[config.mk]
export PLATFORM = ihp-sg13g2
export DESIGN_NAME = uart_rx
export DESIGN_NICKNAME = d
export VERILOG_FILES = /design/src/rtl/uart_rx.sv
export SDC_FILE = /design/constraint.sdc
export NUM_CORES = 1
export LEC_CHECK = 0
export BUFFER_PORTS_ARGS = -buffer_cell sg13g2_buf_2
export CORE_MARGIN = 24
export CORE_UTILIZATION = 30
export CTS_CLUSTER_SIZE = 6
export DETAILED_ROUTE_END_ITERATION = 6
export SYNTH_ARGS = -nofsm -noshare
export SYNTH_HDL_FRONTEND = slang
export SYNTH_SLANG_ARGS = --single-unit
[constraint.sdc]
create_clock -name wb_clk -period 1.7 [get_ports wb_clk]
set_input_delay 0.425 -clock wb_clk [delete_from_list [all_inputs] [get_ports wb_clk]]
set_output_delay 0.425 -clock wb_clk [all_outputs]
set_load 0.01 [all_outputs]
[src/rtl/uart_rx.sv]
// uart_rx: Wishbone dbus 8N1 UART receiver with byte buffer and data-available irq.
// Define UART_RX_FIFO_EN for a 2**FIFO_BITS deep FIFO; otherwise a single holding register.
module uart_rx #(
  parameter int unsigned       AWIDTH    = 8,
  parameter logic [AWIDTH-1:0] ADDR      = 8'h61,
  parameter int unsigned       DIVIDE    = 278,
  parameter int unsigned       FIFO_BITS = 3
) (
  input  logic        wb_clk,
  input  logic        wb_rst_n,
  input  logic [31:0] wb_dbus_adr,
  input  logic [31:0] wb_dbus_dat,
  input  logic [3:0]  wb_dbus_sel,
  input  logic        wb_dbus_we,
  input  logic        wb_dbus_cyc,
  output logic [31:0] rdt,
  output logic        ack,
  input  logic        rx,
  output logic        irq
);

  localparam int unsigned CW = $clog2(DIVIDE + 1);
  localparam logic [CW-1:0] HALF    = CW'(DIVIDE / 2);
  localparam logic [CW-1:0] FULL    = CW'(DIVIDE);
  localparam logic [CW-1:0] CNT_ONE = CW'(1);

  localparam logic [1:0] S_IDLE  = 2'd0;
  localparam logic [1:0] S_START = 2'd1;
  localparam logic [1:0] S_DATA  = 2'd2;
  localparam logic [1:0] S_STOP  = 2'd3;

  logic          rx_s1_q, rx_s2_q, rx_p_q;
  logic [1:0]    st_q, st_d;
  logic [CW-1:0] cnt_q, cnt_d;
  logic [2:0]    bit_q, bit_d;
  logic [7:0]    sh_q, sh_d;
  logic          push, ferr_set;
  logic          fall, expire;

  logic          ack_q, ack_d;
  logic          done_q, done_d;
  logic [31:0]   rdt_q, rdt_d;
  logic          ovf_q, ovf_d;
  logic          ferr_q, ferr_d;

  logic          hit, acc, pop, wr_stat;
  logic          not_empty, full, wr;
  logic [7:0]    head;

  logic unused_ok;
  assign unused_ok = ^{wb_dbus_sel, wb_dbus_dat[31:3], wb_dbus_dat[0],
                       wb_dbus_adr[31-AWIDTH:3], wb_dbus_adr[1:0]};

  assign fall   = rx_p_q & ~rx_s2_q;
  assign expire = (cnt_q == CNT_ONE);

  // two-flop synchroniser plus one history flop for edge detect
  always_ff @(posedge wb_clk or negedge wb_rst_n) begin
    if (!wb_rst_n) begin
      rx_s1_q <= 1'b1;
      rx_s2_q <= 1'b1;
      rx_p_q  <= 1'b1;
    end else begin
      rx_s1_q <= rx;
      rx_s2_q <= rx_s1_q;
      rx_p_q  <= rx_s2_q;
    end
  end

  // deframing FSM: mid-bit sampling driven by the bit-period divider
  always_comb begin
    st_d     = st_q;
    cnt_d    = cnt_q;
    bit_d    = bit_q;
    sh_d     = sh_q;
    push     = 1'b0;
    ferr_set = 1'b0;
    if (st_q != S_IDLE) cnt_d = cnt_q - CNT_ONE;
    unique case (st_q)
      S_IDLE: begin
        if (fall) begin
          cnt_d = HALF;
          st_d  = S_START;
        end
      end
      S_START: begin
        if (expire) begin
          if (rx_s2_q) begin
            st_d = S_IDLE;
          end else begin
            cnt_d = FULL;
            bit_d = 3'd0;
            st_d  = S_DATA;
          end
        end
      end
      S_DATA: begin
        if (expire) begin
          sh_d  = {rx_s2_q, sh_q[7:1]};
          bit_d = bit_q + 3'd1;
          cnt_d = FULL;
          if (bit_q == 3'd7) st_d = S_STOP;
        end
      end
      S_STOP: begin
        if (expire) begin
          st_d = S_IDLE;
          if (rx_s2_q) push = 1'b1;
          else         ferr_set = 1'b1;
        end
      end
      default: st_d = S_IDLE;
    endcase
  end

  // receive FSM state
  always_ff @(posedge wb_clk or negedge wb_rst_n) begin
    if (!wb_rst_n) begin
      st_q  <= S_IDLE;
      cnt_q <= '0;
      bit_q <= '0;
      sh_q  <= '0;
    end else begin
      st_q  <= st_d;
      cnt_q <= cnt_d;
      bit_q <= bit_d;
      sh_q  <= sh_d;
    end
  end

  assign hit     = wb_dbus_cyc & (wb_dbus_adr[31:32-AWIDTH] == ADDR);
  assign acc     = hit & ~ack_q & ~done_q;
  assign pop     = acc & ~wb_dbus_we & ~wb_dbus_adr[2] & not_empty;
  assign wr_stat = acc & wb_dbus_we & wb_dbus_adr[2];
  assign wr      = push & (~full | pop);

  // bus response: one ack per cycle request, read data only in the ack cycle
  always_comb begin
    ack_d  = acc;
    done_d = wb_dbus_cyc & (done_q | acc);
    rdt_d  = 32'h0;
    if (acc & ~wb_dbus_we) begin
      if (wb_dbus_adr[2]) rdt_d = {29'h0, ferr_q, ovf_q, not_empty};
      else if (not_empty) rdt_d = {24'h0, head};
    end
    ovf_d = ovf_q;
    if (wr_stat & wb_dbus_dat[1]) ovf_d = 1'b0;
    if (push & full & ~pop) ovf_d = 1'b1;
    ferr_d = ferr_q;
    if (wr_stat & wb_dbus_dat[2]) ferr_d = 1'b0;
    if (ferr_set) ferr_d = 1'b1;
  end

  // bus and status flag registers
  always_ff @(posedge wb_clk or negedge wb_rst_n) begin
    if (!wb_rst_n) begin
      ack_q  <= 1'b0;
      done_q <= 1'b0;
      rdt_q  <= '0;
      ovf_q  <= 1'b0;
      ferr_q <= 1'b0;
    end else begin
      ack_q  <= ack_d;
      done_q <= done_d;
      rdt_q  <= rdt_d;
      ovf_q  <= ovf_d;
      ferr_q <= ferr_d;
    end
  end

`ifdef UART_RX_FIFO_EN
  localparam int unsigned DEPTH = 1 << FIFO_BITS;
  localparam logic [FIFO_BITS:0]   FC_ONE = (FIFO_BITS+1)'(1);
  localparam logic [FIFO_BITS:0]   FC_MAX = (FIFO_BITS+1)'(DEPTH);
  localparam logic [FIFO_BITS-1:0] P_ONE  = FIFO_BITS'(1);

  logic [7:0]           mem_q [DEPTH];
  logic [FIFO_BITS-1:0] wp_q, rp_q;
  logic [FIFO_BITS:0]   fc_q;

  assign full      = (fc_q == FC_MAX);
  assign not_empty = (fc_q != '0);
  assign head      = mem_q[rp_q];

  // FIFO pointers and occupancy
  always_ff @(posedge wb_clk or negedge wb_rst_n) begin
    if (!wb_rst_n) begin
      wp_q <= '0;
      rp_q <= '0;
      fc_q <= '0;
    end else begin
      if (wr)  wp_q <= wp_q + P_ONE;
      if (pop) rp_q <= rp_q + P_ONE;
      if (wr & ~pop)      fc_q <= fc_q + FC_ONE;
      else if (~wr & pop) fc_q <= fc_q - FC_ONE;
    end
  end

  // FIFO storage, contents are don't-care until written
  always_ff @(posedge wb_clk) begin
    if (wr) mem_q[wp_q] <= sh_q;
  end
`else
  logic       vld_q;
  logic [7:0] hold_q;
  logic       unused_fb;

  assign unused_fb = ^(FIFO_BITS);
  assign full      = vld_q;
  assign not_empty = vld_q;
  assign head      = hold_q;

  // single holding register with valid flag
  always_ff @(posedge wb_clk or negedge wb_rst_n) begin
    if (!wb_rst_n) begin
      vld_q  <= 1'b0;
      hold_q <= '0;
    end else begin
      if (wr)       vld_q <= 1'b1;
      else if (pop) vld_q <= 1'b0;
      if (wr) hold_q <= sh_q;
    end
  end
`endif

  assign rdt = rdt_q;
  assign ack = ack_q;
  assign irq = not_empty;

endmodule

==> results of run 1 <==
## metrics by stage
step / power (uW) / area, um2 / util, % / setup slack (ps)
3_5_place_dp: 1970 / 3990 / 34.0 / 140
3_3_place_gp: 1960 / 3990 / 34.0 / 186
4_1_cts: 2390 / 4130 / 35.2 / 311
2_1_floorplan: 1900 / 3880 / - / 370
6_report: 2380 / 4130 / 35.2 / 317
5_1_grt: 2480 / 4130 / 35.2 / 193
## power groups by stage
stage          registers (uW)  clock network [uW]  logic [uW]
2_1_floorplan            1700                   0         198
3_3_place_gp             1720                   0         239
3_5_place_dp             1720                   0         248
4_1_cts                  1700                 439         248
5_1_grt                  1720                 474         284
6_report                 1710                 421         249
## Yosys cell counts
library cell   n
buf_1         25
a21o_1         1
nor2_1         8
nor3_1         5
a22oi_1        2
xnor2_1        4
dfrbpq_1      46
and4_1         2
buf_4          1
and2_1         5
a21oi_1        4
nor4_1         3
nor3_2         1
nand2b_1       8
inv_1          6
or4_1          1
nor2b_1        5
nand4_1        5
mux2_1        16
tielo          1
and3_1         1
nand3b_1       2
o21ai_1       19
buf_2          1
or3_1          3
nor4_2         1
nand3_1        3
nand2_1       11
## layout make-up
| type | count | share of cell area (%) |
|---|---|---|
| Inverter | 6 | 0.791 |
| Clock inverter | 2 | 0.264 |
| Clock buffer | 9 | 3.16 |
| Sequential cell | 46 | 54.6 |
| Multi-Input combinational cell | 110 | 29.3 |
| Timing Repair Buffer | 37 | 7.65 |
| Tie cell | 24 | 4.22 |
## worst reg2reg max path: stages, from the launching register on
cell      delay, ps
dfrbpq_1        230
nor4_2          210
nand4_1         220
or3_1           210
nand2b_1         90
buf_2           140
mux2_1          160
## state kept, by name, summed over array words and instances, names as in the netlist, 2 cells and up
name / cells
bit_q: 3
sh_q: 8
st_q: 2
cnt_q: 9
head: 8
rdt: 8
## logic make-up (layout without fill, tap and decap cells)
| family | after synthesis | in the layout | synth area share, % |
|---|---|---|---|
| AOI/OAI and AO/OA | 26 | 26 | 6.55 |
| xor gates and xnor gates | 4 | 4 | 1.57 |
| buffers and inverters | 33 | 54 | 6.41 |
| DFF | 46 | 46 | 60.8 |
| muxes | 16 | 16 | 7.83 |
| other | 1 | 24 | 0.196 |
| and+or+nand+nor | 64 | 64 | 16.7 |
## final timing paths
check / start / endpoint / depth (start not counted)
max reg2reg: cnt_q[4] / head[5] / 6
min in group asynchronous: wb_rst_n / rx_s1_q / 1
max: cnt_q[4] / head[5] / 6
max in group asynchronous: wb_rst_n / rdt[5] / 3
min reg2reg: rx_s1_q / rx_s2_q / 0
min: rx_s1_q / rx_s2_q / 0
## routing by layer
layer	vias to the layer above	routed length, um
Metal5	-	0
Metal1	735	-
Metal2	559	3110
Metal4	0	50
Metal3	8	2630
==> summary.md, run 1 <==
| Metric | Value |
|---|---|
| Syn Area/Cell | `19.5 um2` |
| Tcrit/Tclk final | `between 80% and 90%` |
| Routed WL per cell | `24.7 um` |
| Gr ovfl total | `0` |
| Required time worst endpoint | `between 1500 and 2000 ps` |
| Global placer's final weighted congestion | `around 0.53` |
| Initial antenna violation count | `0` |
| Yosys warns | `1` |
| Crit path buf inv count | `1` |
| Leakage | `0.492 uW` |
| Non-Filler Instances | `234` |
| Fin. Hold Viols | `0` |
| Vias per std cell | `around 5.6` |
| Number of remaining DRC errors | `0` |
| Net Sw Power | `438 uW` |
| Vias in the first global route | `1391` |
| Core ar. | `between 10000 and 15000 um2` |
| Fillers | `752` |
| Sequential fraction of design power | `a little over 70%` |
| Final #Nets | `around 310` |
| Number of antenna repair diodes | `0` |
| RSZ-0062 raised after global routing | `false` |
| Crit path max fanout | `8` |
| Status | `completed` |
| Critical Path End Type | `register` |
| Drt pass-1 iters | `4` |
| All-Layer GR Usage | `approximately 3.2%` |
| CTS tree | `done` |
| Share of cells above drive strength 1 | `15.8%` |
| Clock-pin slew on the worst setup and hold paths | `about 40 ps` |
| Logic gate share of total power | `10.5%` |
| Reg area | `2250 um2` |
| Switching Share | `18.4%` |
| Tmin final | `1380 ps` |
| Global routing usage on Metal4 | `0%` |
| Routed Antenna Nets | `0` |
| H-tree Lvls | `3` |
| Clock power frac | `about 18%` |
| Inserted Clock Buffers | `9` |
| Cells after DPL | `223` |
| Clk sinks | `46` |
| DIE WIDTH | `about 160 um` |
| CTS resizes | `0` |
| Clock Path Buffers | `2` |
| Flop-to-flop setup slack | `320 ps` |
| Internal power | `around 1900 uW` |
| Max_slew headroom | `89.6%` |
| MaxCap Viol Count | `0` |
| Netlist cell types | `28` |
| Most frequent cells in the layout | `46 x dfrbpq_1, 26 x buf_2, 24 x tielo, 19 x o21ai_1, 16 x mux2_1` |
| Post-Synthesis Cell Area | `3710 um2` |
| # port buffers | `25` |
| Initial Util | `roughly a third` |
| Pwr Density | `575 nW/um2` |
| Skew final | `5.38 ps` |
| Max-fanout violation count | `0` |
| Worst path cell trace | `nor4_2 > nand4_1 > or3_1 > nand2b_1 > buf_2 > mux2_1` |
| Area occupied by multi-input gates | `1210 um2` |
| Detailed Place HPWL | `4530 um` |
| Worst hold path type | `reg2reg` |
| Row count | `28` |
| Grt Metal3 use | `5.52%` |
| IO Pins | `between 100 and 150` |
| Worst stage delay on the critical path | `230 ps` |
| Area grow syn2layout | `11.3%` |
| Synth area leaders | `dfrbpq_1 61%, mux2_1 7.8%, buf_1 4.9%` |
| Final wirelength | `roughly 5800 um` |
| Hold_buf cts | `0` |
| Clock latency on the worst-skew pair | `230 ps` |
| Synth top area share | `60.8%` |
| Synth Register Bits | `46` |
| CP arrival | `1490 ps` |
| First-pass GRT wire length | `9160 um` |
| Post-Syn Instances | `between 150 and 200` |
| Die height | `~160 um` |
| # Taps | `0` |
| Post-synth top area cell | `dfrbpq_1` |
| Post-CTS setup buffer count | `0` |
| Busiest grt layer | `Metal2` |
| First DRT Iteration DRCs | `58` |
| Largest net degree at the start of global routing | `9` |
| Sequential fraction of the synthesis area | `60.8%` |
| Die footprint | `approximately 25000 um2` |
| Delay-heaviest family, CP | `simple AND/OR/NAND/NOR gates` |
| Worst setup SP type | `register` |
| Maximum clock frequency | `0.723 GHz` |
| Vias | `1302` |
| CP max stage cell | `dfrbpq_1` |
| Hold Slack | `196 ps` |
| Final setup fails | `0` |
| Worst-Margin Slew | `261 ps` |
| Setup_tns | `0 ps` |
| CTS root buf | `buf_4` |
| Max-slew violations | `0` |
| Commonest non-fill, non-tap cell in the layout | `dfrbpq_1` |
| Setup CP Type | `reg2reg` |
| Peak supply drop | `~0.0040 V` |
| Grt Metal2 use | `7.68%` |
Note: power is estimated with default switching activity, not from simulation.
==> run 2, diff against run 1 <==
clock period = 1.4 ns   (was 1.7 ns; I/O delays follow)
==> run 2 against run 1 <==
- critical path depth grew 1
- global-route usage is 0.069 points lower
- count of clock-buffer cells in the layout stayed put
- die area unchanged
==> summary.md, run 2 (same netlist as run 1, synthesis figures left out) <==
| Metric | Value |
|---|---|
| Flop-to-flop setup slack | `120 ps (-200 ps)` |
| DIE WIDTH | `159 um (unchanged)` |
| MaxCap Viol Count | `0 (unchanged)` |
| Clock power frac | `17.7% (about the same)` |
| Tot Pwr | `2890 uW (+22%)` |
| Worst setup SP type | `register` |
| Leakage | `0.491 uW (-0.20%)` |
| WHS Endpoint | `rx_s2_q` |
| Reg-to-Reg End | `head[2]` |
| Gr ovfl total | `0 (unchanged)` |
| Hold Path Cell Cnt | `0 (unchanged)` |
| Tmin final | `1280 ps (-104 ps)` |
| Crit path max fanout | `8 (unchanged)` |
| Die footprint | `25300 um2 (unchanged)` |
| Sequential fraction of design power | `71.3% (-0.5 points)` |
| Fin util | `35.6% (+0.39 points)` |
| Initial Util | `31.6% (unchanged)` |
| Clk sinks | `46 (unchanged)` |
| Final #Nets | `311 (+1.3%)` |
| Max-slew violations | `0 (unchanged)` |
| Final wirelength | `5730 um (-1.0%)` |
| Detailed Place HPWL | `4510 um (-0.44%)` |
| # port buffers | `25 (unchanged)` |
| Setup_tns | `0 ps (unchanged)` |
| Largest net degree at the start of global routing | `9 (unchanged)` |
| Peak supply drop | `0.00951 V (+140%)` |
| Row count | `28 (unchanged)` |
| Pwr Density | `694 nW/um2 (+21%)` |
| Worst hold path type | `reg2reg` |
| H-tree Lvls | `3 (unchanged)` |
| Reg2reg start | `cnt_q[5]` |
| Worst-Margin Slew | `303 ps (+42.2 ps)` |
| Skew final | `6.10 ps (+0.715 ps)` |
| Fin. Hold Viols | `0 (unchanged)` |
| CTS tree | `done` |
| Vias in the first global route | `1472 (+5.8%)` |
| RSZ-0062 raised after global routing | `false` |
| Biggest register | `cnt_q` |
| Vias per std cell | `5.57 (about the same)` |
| CTS resizes | `0 (unchanged)` |
| Switching Share | `18.6% (+0.14 points)` |
| Number of remaining DRC errors | `0 (unchanged)` |
| Global placer's final weighted congestion | `0.530 (-0.15%)` |
| Max-fanout violation count | `0 (unchanged)` |
| Tcrit/Tclk final | `91.3% (+10 points)` |
| Vias | `1325 (+1.8%)` |
| Inserted Clock Buffers | `9 (unchanged)` |
| CP arrival | `1390 ps (-100 ps)` |
| Maximum clock frequency | `0.782 GHz (+8.2%)` |
| Status | `completed` |
| Final setup fails | `0 (unchanged)` |
| IO Pins | `107 (unchanged)` |
| # Taps | `0 (unchanged)` |
| Clock Path Buffers | `2 (unchanged)` |
| Max reg flops | `9 (unchanged)` |
| Drt pass-1 iters | `4 (unchanged)` |
| Max_slew headroom | `87.9% (-1.7 points)` |
| Fillers | `743 (-1.2%)` |
| Die height | `159 um (unchanged)` |
| Net Sw Power | `538 uW (+23%)` |
| Required time worst endpoint | `1510 ps (-300 ps)` |
| Clock latency on the worst-skew pair | `230 ps (about the same)` |
| First-pass GRT wire length | `9140 um (-0.24%)` |
| Internal power | `2360 uW (+22%)` |
| Number of antenna repair diodes | `0 (unchanged)` |
| Core ar. | `11700 um2 (unchanged)` |
| Setup CP Type | `reg2reg` |
| Critical Path End Type | `register` |
| Most frequent cells in the layout | `46 x dfrbpq_1, 31 x buf_2, 24 x tielo, 19 x o21ai_1, 16 x mux2_1` |
| Routed Antenna Nets | `0 (unchanged)` |
| Routed WL per cell | `24.1 um (-2.7%)` |
| HP Start | `rx_s1_q` |
| Commonest non-fill, non-tap cell in the layout | `dfrbpq_1` |
| CTS root buf | `buf_4` |
| Initial antenna violation count | `0 (unchanged)` |
| Clock-pin slew on the worst setup and hold paths | `50 ps (about the same)` |
| Area grow syn2layout | `12.5%` |
| Share of cells above drive strength 1 | `18.1% (+2.3 points)` |
| First DRT Iteration DRCs | `63 (+8.6%)` |
| Worst R2R Path Depth | `7 (+1)` |
| Logic gate share of total power | `11.0% (+0.5 points)` |
| All-Layer GR Usage | `3.17% (-0.069 points)` |
run 2: how the worst max path moves through the flow:
stage	from	to	slack, ps
detailed placement	wb_dbus_adr[31]	rdt[7]	20
global route	cnt_q[5]	head[2]	1
finish	cnt_q[5]	head[2]	120
CTS	cnt_q[5]	head[2]	60
floorplan	wb_dbus_adr[31]	head[0]	140
global placement	wb_dbus_adr[31]	head[2]	40
run 2: layout make-up:
| class | instances | area [um2] | area share (%) |
|---|---|---|---|
| multi-input combinational | 110 | 1210 | 29.0 |
| timing repair buffer | 41 | 361 | 8.65 |
| clock inverter | 2 | 10.9 | 0.261 |
| sequential | 46 | 2250 | 54.0 |
| tie | 24 | 174 | 4.17 |
| clock buffer | 9 | 131 | 3.13 |
| inverter | 6 | 32.7 | 0.783 |
run 2: through the flow:
stage / area, um2 / setup slack, ps / hold slack, ps / cells
2_1_floorplan: 3880 / 145 / 184 / 213
6_report: 4170 / 121 / 196 / 238
5_1_grt: 4170 / 1.16 / 201 / 238
3_5_place_dp: 4020 / 15.1 / 184 / 225
4_1_cts: 4160 / 62.6 / 197 / 236
3_3_place_gp: 4020 / 36.8 / 185 / 225
run 2: power by group through the flow:
| stage | combinational (uW) | sequential [uW] | clock [uW] |
|---|---|---|---|
| after detailed placement | 313 | 2090 | 0 |
| final | 318 | 2060 | 512 |
| after global routing | 359 | 2080 | 575 |
| after CTS | 315 | 2060 | 530 |
| after floorplan | 240 | 2070 | 0 |
| after global placement | 304 | 2080 | 0 |
run 2: timing repair:
item / CTS / global route
setup endpoints to repair: 0 / 8
hold buffers: 0 / 0
endpoints found under the hold margin: 0 / 0
setup buffers: 0 / 2
run 2: critical path, cell delays in order, from the launching register on:
cell and delay (ps):
dfrbpq_1 210, nor4_2 190, nand4_1 130, buf_2 110, or3_1 170, nand2b_1 100, buf_4 110, mux2_1 140
run 2: layer usage:
| layer | GRT usage (%) | vias up | routed length [um] |
|---|---|---|---|
| Metal2 | 7.54 | 570 | 3040 |
| Metal3 | 5.38 | 15 | 2650 |
| Metal5 | 0 | - | 0 |
| Metal1 | - | 740 | - |
| Metal4 | 0 | 0 | 44 |
==> run 3, diff against run 2 <==
CORE_ASPECT_RATIO = 1.25   (was default)
==> run 3 against run 2 <==
- worst hold slack gained 0.94 ps
- global-route usage is 0.096 points higher
- power about the same
- flip-flop and latch count is the same
- combinational power about the same
- via count grew 1.8%
==> summary.md, run 3 (same netlist as run 1, synthesis figures left out) <==
| Metric | Value |
|---|---|
| Pwr Density | `693 nW/um2 (-0.15%)` |
| Critical Path End Type | `register` |
| Commonest non-fill, non-tap cell in the layout | `dfrbpq_1` |
| Status | `completed` |
| Routed Antenna Nets | `0 (unchanged)` |
| Reg2reg start | `cnt_q[5]` |
| Gr ovfl total | `0 (unchanged)` |
| Detailed Place HPWL | `4480 um (-0.51%)` |
| H-tree Lvls | `3 (unchanged)` |
| RSZ-0062 raised after global routing | `false` |
| Vias per std cell | `5.67 (+1.8%)` |
| Fin. Hold Viols | `0 (unchanged)` |
| # port buffers | `25 (unchanged)` |
| Busiest grt layer | `Metal2` |
| Most frequent cells in the layout | `46 x dfrbpq_1, 25 x buf_2, 24 x tielo, 19 x o21ai_1, 16 x mux2_1` |
| Drt pass-1 iters | `4 (unchanged)` |
| Final wirelength | `5720 um (-0.26%)` |
| Cells after DPL | `227 (+0.89%)` |
| Worst hold path type | `reg2reg` |
| Worst-Margin Slew | `289 ps (-13.9 ps)` |
| Global routing usage on Metal4 | `0% (unchanged)` |
| Max_slew headroom | `88.5% (+0.55 points)` |
| Max-slew violations | `0 (unchanged)` |
| HP Start | `rx_s1_q` |
| Max-fanout violation count | `0 (unchanged)` |
| Clk sinks | `46 (unchanged)` |
| CP max stage cell | `dfrbpq_1` |
| First DRT Iteration DRCs | `93 (+48%)` |
| Row count | `32 (+14%)` |
| # Taps | `0 (unchanged)` |
| CTS resizes | `0 (unchanged)` |
| Number of antenna repair diodes | `0 (unchanged)` |
| Final #Nets | `311 (unchanged)` |
| Required time worst endpoint | `1510 ps (about the same)` |
| Crit path buf inv count | `1 (-1)` |
| Vias | `1349 (+1.8%)` |
| Global placer's final weighted congestion | `0.537 (+1.4%)` |
| CTS tree | `done` |
| Initial Util | `30.9% (-0.74 points)` |
| Vias in the first global route | `1376 (-6.5%)` |
| Reg-to-Reg End | `head[6]` |
| Fin util | `34.8% (-0.79 points)` |
| Worst R2R Path Depth | `6 (-1)` |
| Grt Metal3 use | `5.53% (+0.14 points)` |
| Share of cells above drive strength 1 | `16.0% (-2.1 points)` |
| MaxCap Viol Count | `0 (unchanged)` |
| Biggest register | `cnt_q` |
| CP arrival | `1350 ps (-40 ps)` |
| Routed WL per cell | `24.0 um (-0.26%)` |
| Tot Pwr | `2890 uW (about the same)` |
| First-pass GRT wire length | `8830 um (-3.3%)` |
| Delay-heaviest family, CP | `simple AND/OR/NAND/NOR gates` |
| Worst stage delay on the critical path | `210 ps (about the same)` |
| Grt Metal2 use | `7.82% (+0.29 points)` |
| IO Pins | `107 (unchanged)` |
| Hold Path Cell Cnt | `0 (unchanged)` |
| Number of remaining DRC errors | `0 (unchanged)` |
| Post-CTS setup buffer count | `0 (unchanged)` |
| WHS Endpoint | `rx_s2_q` |
| Die footprint | `25400 um2 (+0.26%)` |
| All-Layer GR Usage | `3.27% (+0.096 points)` |
| DIE WIDTH | `147 um (-7.4%)` |
| Largest net degree at the start of global routing | `9 (unchanged)` |
| Clock latency on the worst-skew pair | `230 ps (about the same)` |
| CTS root buf | `buf_4` |
| Final setup fails | `0 (unchanged)` |
| Tmin final | `1240 ps (-39.4 ps)` |
| Clock Path Buffers | `2 (unchanged)` |
| Die height | `172 um (+8.2%)` |
| Hold_buf cts | `0 (unchanged)` |
| Worst path cell trace | `nor4_2 > nand4_1 > or3_1 > nand2b_1 > buf_4 > mux2_1` |
| Area grow syn2layout | `12.7%` |
| Clock-pin slew on the worst setup and hold paths | `50 ps (about the same)` |
| Worst setup SP type | `register` |
| Maximum clock frequency | `0.807 GHz (+3.2%)` |
| Crit path max fanout | `8 (unchanged)` |
| Leakage | `0.509 uW (+3.7%)` |
| Worst slack, placed | `-11.5 ps (-26.5 ps)` |
| Tcrit/Tclk final | `88.5% (-2.8 points)` |
| Setup CP Type | `reg2reg` |
| Skew final | `4.79 ps (-1.31 ps)` |
| Inserted Clock Buffers | `9 (unchanged)` |
| Flop-to-flop setup slack | `160 ps (+40 ps)` |
| Non-Filler Instances | `238 (unchanged)` |
| Core ar. | `12000 um2 (+2.4%)` |
| Initial antenna violation count | `0 (unchanged)` |
| Max reg flops | `9 (unchanged)` |
| Peak supply drop | `0.00411 V (-57%)` |
| Setup WS post-layout | `161 ps (+39.4 ps)` |
==> run 3: changes by cell type in the layout (fill, tap and decap cells not counted) <==
cell | before | now
buf_1 | 9 | 14
buf_2 | 31 | 25
buf_8 | 0 | 1
==> run 3: area by class of cell <==
type                    instances  area (um2)
multi-input cells             110        1210
fillers                       762        7840
inverters                       6        32.7
clock buffers                   9         131
repair buffers                 41         367
clock inverters                 2        10.9
flip-flops and latches         46        2250
tie cells                      24         174
==> run 3: worst max-delay path by stage <==
| stage | start | to | cells after the start |
|---|---|---|---|
| 2_1_floorplan | wb_dbus_adr[31] | head[0] | 6 |
| 3_3_place_gp | wb_dbus_adr[31] | head[5] | 7 |
| 3_5_place_dp | wb_dbus_adr[31] | head[6] | 7 |
| 4_1_cts | cnt_q[5] | head[6] | 6 |
| 5_1_grt | cnt_q[5] | head[6] | 6 |
| 6_report | cnt_q[5] | head[6] | 6 |
==> run 3: per-stage QoR <==
step           instance area, um2  TNS (ps)  hold WS, ps
2_1_floorplan                3880         0          184
3_3_place_gp                 4040     -37.9          184
5_1_grt                      4180         0          187
4_1_cts                      4180         0          199
6_report                     4180         0          197
3_5_place_dp                 4040     -49.6          186
==> run 3: power breakdown <==
part | total [uW] | internal [uW] | switching, uW
clock network | 513 | 240 | 273
logic | 318 | 154 | 164
registers | 2060 | 1960 | 99.2
total | 2890 | 2360 | 536
==> run 3: per-layer routing <==
metal	wire length, um	part of all wire, %
Metal5	0	0
Metal4	84	1.5
Metal3	2920	51
Metal2	2720	48
